==> config.mk <==
export PLATFORM = ihp-sg13g2
export DESIGN_NAME = fcs_req_arbiter
export DESIGN_NICKNAME = d
export VERILOG_FILES = /design/src/rtl/fcs_req_arbiter.sv
export SDC_FILE = /design/constraint.sdc
export NUM_CORES = 1
export LEC_CHECK = 0
export ABC_AREA = 1
export BUFFER_PORTS_ARGS = -buffer_cell sg13g2_buf_4
export CAP_MARGIN = 25
export CORE_MARGIN = 22
export CORE_UTILIZATION = 25
export CTS_CLUSTER_DIAMETER = 60
export DETAILED_ROUTE_END_ITERATION = 7
export GPL_ROUTABILITY_DRIVEN = 0
export GPL_TIMING_DRIVEN = 0
export PLACE_DENSITY = 0.42
export SLEW_MARGIN = 5
export SYNTH_ARGS = -nofsm -noshare
export SYNTH_HDL_FRONTEND = slang
export SYNTH_SLANG_ARGS = --single-unit
export TNS_END_PERCENT = 1
==> constraint.sdc <==
create_clock -name CLK -period 2.4 [get_ports CLK]
set_input_delay 0.48 -clock CLK [delete_from_list [all_inputs] [get_ports CLK]]
set_output_delay 0.48 -clock CLK [all_outputs]
set_load 0.05 [all_outputs]
==> src/rtl/fcs_req_arbiter.sv <==
// rtl/fcs_req_arbiter.sv - round-robin arbiter sharing one serial CRC-16 FCS engine
module fcs_req_arbiter #(
    parameter int NUM_REQ  = 4,
    parameter int MAX_SIZE = 1024,
    parameter int MIN_SIZE = 64,
    parameter int SIZE_W   = $clog2(MAX_SIZE),
    parameter int REM_W    = 16,
    parameter int TIMEOUT  = 256
) (
    input  logic                       CLK,
    input  logic                       RST,
    input  logic [NUM_REQ-1:0]         Req,
    input  logic [NUM_REQ*SIZE_W-1:0]  Req_Size,
    input  logic [NUM_REQ-1:0]         Req_Bit,
    output logic [NUM_REQ-1:0]         Grant,
    output logic                       Bit_Strobe,
    output logic [REM_W-1:0]           Fcs_Result,
    output logic                       Fcs_Valid,
    output logic                       Err,
    output logic                       Eng_Valid_Data,
    output logic [SIZE_W-1:0]          Eng_Data_Size,
    output logic                       Eng_Input_Data,
    input  logic                       Eng_OUT,
    input  logic                       Eng_Valid_OUT,
    input  logic                       Eng_Done,
    input  logic                       Eng_Busy
);

    localparam int IDX_W = (NUM_REQ > 1) ? $clog2(NUM_REQ) : 1;
    localparam int CAP_W = $clog2(REM_W + 2);
    localparam int WD_W  = $clog2(TIMEOUT + 1);

    typedef enum logic [3:0] {
        S_IDLE,
        S_ARB,
        S_REJECT,
        S_LAUNCH,
        S_STREAM,
        S_COLLECT,
        S_DELIVER,
        S_ERROR,
        S_RELEASE
    } state_t;

    state_t            state;
    state_t            state_nx;
    logic [IDX_W-1:0]  rr_ptr;
    logic [IDX_W-1:0]  gnt_idx;
    logic [IDX_W-1:0]  sel_idx;
    logic              sel_found;
    logic [SIZE_W-1:0] sel_size;
    logic [SIZE_W-1:0] bit_cnt;
    logic [CAP_W-1:0]  cap_cnt;
    logic [CAP_W-1:0]  cap_nx;
    logic [WD_W-1:0]   wd_cnt;
    logic [REM_W-1:0]  sr;
    logic [REM_W-1:0]  sr_nx;

    function automatic logic [IDX_W-1:0] wrap_idx(input int v);
        return (v >= NUM_REQ) ? IDX_W'(v - NUM_REQ) : IDX_W'(v);
    endfunction

    // Scan from the highest offset down so the nearest request after rr_ptr wins.
    always_comb begin
        sel_found = 1'b0;
        sel_idx   = rr_ptr;
        for (int k = NUM_REQ - 1; k >= 0; k--) begin
            if (Req[wrap_idx(int'(rr_ptr) + k)]) begin
                sel_found = 1'b1;
                sel_idx   = wrap_idx(int'(rr_ptr) + k);
            end
        end
        sel_size = Req_Size[int'(sel_idx)*SIZE_W +: SIZE_W];
    end

    // Capture path includes the bit arriving in the same cycle as Done.
    always_comb begin
        sr_nx  = sr;
        cap_nx = cap_cnt;
        if (Eng_Valid_OUT) begin
            sr_nx = {sr[REM_W-2:0], Eng_OUT};
            if (cap_cnt != CAP_W'(REM_W + 1)) begin
                cap_nx = cap_cnt + CAP_W'(1);
            end
        end
    end

    always_comb begin
        state_nx = state;
        case (state)
            S_IDLE: begin
                if ((|Req) && !Eng_Busy) begin
                    state_nx = S_ARB;
                end
            end
            S_ARB: begin
                if (!sel_found) begin
                    state_nx = S_IDLE;
                end else if (sel_size < SIZE_W'(MIN_SIZE)) begin
                    state_nx = S_REJECT;
                end else begin
                    state_nx = S_LAUNCH;
                end
            end
            S_REJECT: state_nx = S_RELEASE;
            S_LAUNCH: begin
                state_nx = (Eng_Data_Size == SIZE_W'(1)) ? S_COLLECT : S_STREAM;
            end
            S_STREAM: begin
                if (bit_cnt == Eng_Data_Size - SIZE_W'(1)) begin
                    state_nx = S_COLLECT;
                end
            end
            S_COLLECT: begin
                if (Eng_Done) begin
                    state_nx = (cap_nx == CAP_W'(REM_W)) ? S_DELIVER : S_ERROR;
                end else if (wd_cnt == WD_W'(TIMEOUT - 1)) begin
                    state_nx = S_ERROR;
                end
            end
            S_DELIVER: state_nx = S_RELEASE;
            S_ERROR:   state_nx = S_RELEASE;
            S_RELEASE: state_nx = S_IDLE;
            default:   state_nx = S_IDLE;
        endcase
    end

    always_comb begin
        Bit_Strobe     = 1'b0;
        Eng_Valid_Data = 1'b0;
        Fcs_Valid      = 1'b0;
        Err            = 1'b0;
        case (state)
            S_LAUNCH: begin
                Bit_Strobe     = 1'b1;
                Eng_Valid_Data = 1'b1;
            end
            S_STREAM:  Bit_Strobe = 1'b1;
            S_DELIVER: Fcs_Valid  = 1'b1;
            S_REJECT:  Err        = 1'b1;
            S_ERROR:   Err        = 1'b1;
            default:   Bit_Strobe = 1'b0;
        endcase
        Eng_Input_Data = Bit_Strobe & Req_Bit[gnt_idx];
    end

    always_ff @(posedge CLK) begin
        if (RST) begin
            state         <= S_IDLE;
            rr_ptr        <= '0;
            gnt_idx       <= '0;
            Grant         <= '0;
            Eng_Data_Size <= '0;
            Fcs_Result    <= '0;
            bit_cnt       <= '0;
            cap_cnt       <= '0;
            wd_cnt        <= '0;
            sr            <= '0;
        end else begin
            state <= state_nx;
            case (state)
                S_ARB: begin
                    if (sel_found) begin
                        Grant   <= NUM_REQ'(1) << sel_idx;
                        gnt_idx <= sel_idx;
                        if (state_nx == S_LAUNCH) begin
                            Eng_Data_Size <= sel_size;
                        end
                    end
                end
                S_LAUNCH: begin
                    bit_cnt <= SIZE_W'(1);
                    cap_cnt <= '0;
                    wd_cnt  <= '0;
                    sr      <= '0;
                end
                S_STREAM: bit_cnt <= bit_cnt + SIZE_W'(1);
                S_COLLECT: begin
                    sr      <= sr_nx;
                    cap_cnt <= cap_nx;
                    wd_cnt  <= wd_cnt + WD_W'(1);
                    if (state_nx == S_DELIVER) begin
                        Fcs_Result <= sr_nx;
                    end
                end
                default: bit_cnt <= bit_cnt;
            endcase
            // Grant drops on entry to RELEASE; the pointer moves past the served requester.
            if (state_nx == S_RELEASE) begin
                Grant  <= '0;
                rr_ptr <= (gnt_idx == IDX_W'(NUM_REQ - 1)) ? '0 : gnt_idx + IDX_W'(1);
            end
        end
    end

endmodule
==> flow_results.xml <==
<?xml version="1.0" encoding="UTF-8"?>
<metrics>
  <group name="place">
    <metric name="placement.cell_area" unit="mm^2">0.01085</metric>
    <metric name="placement.setup.worst_slack" unit="ps">-558.2</metric>
    <metric name="placed_cells" unit="">811</metric>
    <metric name="place_hpwl" unit="um">17280</metric>
    <metric name="port-buffer-count" unit="">88</metric>
  </group>
  <group name="sta">
    <metric name="tightest_pin_transition" unit="ps">347.3</metric>
    <metric name="timing.clock.skew" unit="ps">9.510</metric>
    <metric name="layout_worst_path_cycle_share" unit="">0.8937</metric>
    <metric name="grt_setup_unrepaired" unit="">no</metric>
    <metric name="holdWs" unit="ps">307.1</metric>
    <metric name="clock.fmax" unit="GHz">0.4662</metric>
    <metric name="slew_violations" unit="">0</metric>
    <metric name="fanout_violations" unit="">1</metric>
    <metric name="worst_slack" unit="ps">255.2</metric>
    <metric name="timing.final.hold_violations" unit="">0</metric>
    <metric name="period_minus_slack" unit="ps">2145</metric>
    <metric name="slew-limit-headroom" unit="">0.8615</metric>
    <metric name="setup_violators_final" unit="">0</metric>
  </group>
  <group name="worst_setup_path">
    <metric name="endpoint_kind" unit="">flip-flop</metric>
    <metric name="crit_path_max_fanout" unit="">8</metric>
    <metric name="worstPathArrival" unit="ps">2320</metric>
    <metric name="critical_path_required" unit="ps">2580</metric>
    <metric name="startpoint_type_of_the_worst_setup_path" unit="">flip-flop</metric>
    <metric name="worstSetupPathType" unit="">flip-flop to flip-flop</metric>
  </group>
  <group name="route">
    <metric name="drt-initial-drc-count" unit="">198</metric>
    <metric name="vias_per_cell" unit="">5.407</metric>
    <metric name="route.antenna.remaining_nets" unit="">0</metric>
    <metric name="via_count" unit="">4504</metric>
    <metric name="dr.pass1.iters" unit="">4</metric>
    <metric name="route.detailed.wl_per_inst" unit="um">25.25</metric>
    <metric name="drc" unit="">0</metric>
    <metric name="wl" unit="um">21030</metric>
  </group>
  <group name="die">
    <metric name="floorplan.die_area" unit="mm^2">0.05374</metric>
    <metric name="num_rows" unit="">49</metric>
    <metric name="tapcell.inserted" unit="">0</metric>
    <metric name="chipHeight" unit="um">231.8</metric>
    <metric name="initial_core_util" unit="">0.2537</metric>
    <metric name="boundaryPins" unit="">89</metric>
    <metric name="coreArea" unit="mm^2">0.03476</metric>
    <metric name="fp.dieW" unit="um">231.8</metric>
  </group>
  <group name="cells_and_area">
    <metric name="layout.cell_area.non_filler" unit="mm^2">0.01172</metric>
    <metric name="area.growth.synth_to_final" unit="%">32.85</metric>
    <metric name="most-common-layout-cells" unit="">89 x sg13g2_buf_4, 78 x sg13g2_tiehi, 77 x sg13g2_dfrbpq_1, 77 x sg13g2_nand2_1, 62 x sg13g2_inv_1</metric>
    <metric name="insertedDiodeCount" unit="">0</metric>
    <metric name="nNetsFinal" unit="">887</metric>
    <metric name="layoutNonFillerInstCount" unit="">833</metric>
    <metric name="drive_gt1_frac" unit="">0.2329</metric>
    <metric name="layout_commonest_cell" unit="">sg13g2_buf_4</metric>
  </group>
  <group name="grt">
    <metric name="number_of_global_route_vias_before_repair" unit="">4787</metric>
    <metric name="most_used_routing_layer_in_global_routing" unit="">Metal2</metric>
    <metric name="groute.usage.overall" unit="">0.05389</metric>
    <metric name="global_route.overflow_total" unit="">0</metric>
    <metric name="grt_antenna_before_repair" unit="">0</metric>
    <metric name="grt_start_max_net_pins" unit="">17</metric>
    <metric name="wire_length_of_the_first_global_routing_pass" unit="um">32770</metric>
    <metric name="groute.layer.metal2.usage" unit="">0.1283</metric>
    <metric name="groute.layer.metal3.usage" unit="">0.08973</metric>
    <metric name="grt_util_metal4" unit="">0.001789</metric>
  </group>
  <group name="synth">
    <metric name="synth-seq-cells" unit="">78</metric>
    <metric name="synth.yosys.seq_area_share" unit="">0.4333</metric>
    <metric name="yosysUniqueCellTypes" unit="">33</metric>
    <metric name="postSynthAreaPerCell" unit="um^2">14.25</metric>
    <metric name="count_of_yosys_warnings_during_synthesis" unit="">1</metric>
    <metric name="synth.cell_area" unit="mm^2">0.008820</metric>
    <metric name="netlist_instances" unit="">619</metric>
    <metric name="synthFlopType" unit="">sg13g2_dfrbpq_1</metric>
  </group>
  <group name="clock_tree">
    <metric name="cts_num_sinks" unit="">78</metric>
    <metric name="hold_bufs_at_cts" unit="">0</metric>
    <metric name="cts-root-to-sink-buffers" unit="">2</metric>
    <metric name="clock_buffer_count_from_cts" unit="">17</metric>
    <metric name="cts_htree_levels" unit="">4</metric>
    <metric name="cts_clk_pin_slew_worst_paths" unit="ps">30</metric>
    <metric name="clock_latency" unit="ps">300</metric>
    <metric name="tritoncts" unit="">done</metric>
    <metric name="root_buffer" unit="">sg13g2_buf_8</metric>
  </group>
  <group name="hold_path">
    <metric name="min-delay-path-class" unit="">flip-flop to flip-flop</metric>
  </group>
  <group name="status">
    <metric name="violations" unit="">fanout limit</metric>
    <metric name="outcome" unit="">finished with violations</metric>
  </group>
  <group name="power">
    <metric name="power-per-cell-area" unit="mW/mm^2">349.5</metric>
    <metric name="max-vdd-ir-drop" unit="uV">6138</metric>
    <metric name="power_leakage" unit="nW">1497</metric>
  </group>
  <group name="job">
    <metric name="max-cap-violations" unit="">0</metric>
  </group>
</metrics>
[timing repair]
action	CTS	global route
endpoints found under the setup margin	25	21
pin swaps	1	5
hold endpoints to repair	0	0
gates resized for setup	5	16
setup buffers	1	2
gates cloned	0	0
[critical path: stages (launching register included)]
cell             delay (ps)
sg13g2_dfrbpq_2         190
sg13g2_buf_16            80
sg13g2_xnor2_1          130
sg13g2_and2_1           110
sg13g2_nor2_1            80
sg13g2_nand2_2           70
sg13g2_nand3_1           60
sg13g2_buf_2            100
sg13g2_nand2_2           90
sg13g2_nand2_2           90
sg13g2_nor2b_1           50
sg13g2_nor2_1            70
sg13g2_nand2_2           70
sg13g2_nor2_2            70
sg13g2_nand2_2           60
sg13g2_nand2_2           40
sg13g2_buf_8             80
sg13g2_buf_8             80
sg13g2_nand3_1          100
sg13g2_buf_8            110
sg13g2_buf_16            70
sg13g2_buf_8             80
sg13g2_nand2b_2          30
sg13g2_nor2b_2           90
[cell type report]
type	count	area [um^2]
Timing Repair Buffer	118	1562
Clock buffer	17	749.3
Sequential cell	78	3823
Fill cell	2338	23040
Multi-Input combinational cell	442	4224
Clock inverter	2	10.89
Buffer	32	401.0
Tie cell	78	566.1
Inverter	66	381.0
[power by group]
part | switching (W) | internal (W)
sequential | 0.0000397 | 0.00184
combinational | 0.000445 | 0.000327
clock | 0.000442 | 0.000999
total | 0.000926 | 0.00317
[flip-flops by register name, indices dropped and copies added (netlist names)]
| register | flops |
|---|---|
| bit_cnt | 10 |
| wd_cnt | 9 |
| gnt_idx | 2 |
| state | 4 |
| Fcs_Result | 16 |
| Eng_Data_Size | 10 |
| cap_cnt | 5 |
| rr_ptr | 2 |
| sr | 16 |
| Grant | 4 |
[through the flow]
stage	utilization	setup TNS (ps)	total power (W)
2_1_floorplan	-	0	0.002396
3_3_place_gp	0.3065	0	0.002631
3_5_place_dp	0.3122	-10040	0.002654
4_1_cts	0.3347	0	0.004124
5_1_grt	0.3371	0	0.004275
6_report	0.3371	0	0.004095
[kinds of logic after synthesis]
logic type | count (synthesis) | share of synthesized area
and+or+nand+nor | 295 | 0.3063
DFF | 78 | 0.4333
AOI/OAI and AO/OA | 127 | 0.1380
buffers and inverters | 98 | 0.08867
other | 1 | 0.0008229
xor gates and xnor gates | 20 | 0.03292
[path summary, 6_finish.rpt]
path / startpoint / to / slack (ps) / cells after the start
worst min-delay path: cap_cnt[1]$_SDFFE_PP0P_ / cap_cnt[1]$_SDFFE_PP0P_ / 310 / 2
worst max-delay path: rr_ptr[0]$_SDFFE_PP0P_ / Fcs_Result[6]$_SDFFE_PP0P_ / 260 / 23
worst max register to register: rr_ptr[0]$_SDFFE_PP0P_ / Fcs_Result[6]$_SDFFE_PP0P_ / 260 / 23
worst min register to register: cap_cnt[1]$_SDFFE_PP0P_ / cap_cnt[1]$_SDFFE_PP0P_ / 310 / 2
[Yosys cell counts (all sizes together) (2+ instances only)]
cell type	number	share of area
nor2	51	0.049
nor2b	35	0.041
nand3b	2	0.0029
nor3	22	0.025
a21oi	60	0.062
inv	66	0.043
nand2	93	0.082
and2	3	0.0031
o21ai	51	0.052
nand3	14	0.014
a21o	2	0.0029
xnor2	17	0.028
nor4	2	0.0025
a22oi	5	0.0062
nand4	19	0.023
buf	32	0.045
dfrbpq	78	0.43
xor2	3	0.0049
a221oi	9	0.015
nand2b	52	0.060
[per-layer routing]
layer	wire length, um	part of all wire
Metal2	11020	0.52
Metal3	9703	0.46
Metal4	310	0.015
Metal5	0	0
No activity file was read; power rests on OpenSTA's default activity.
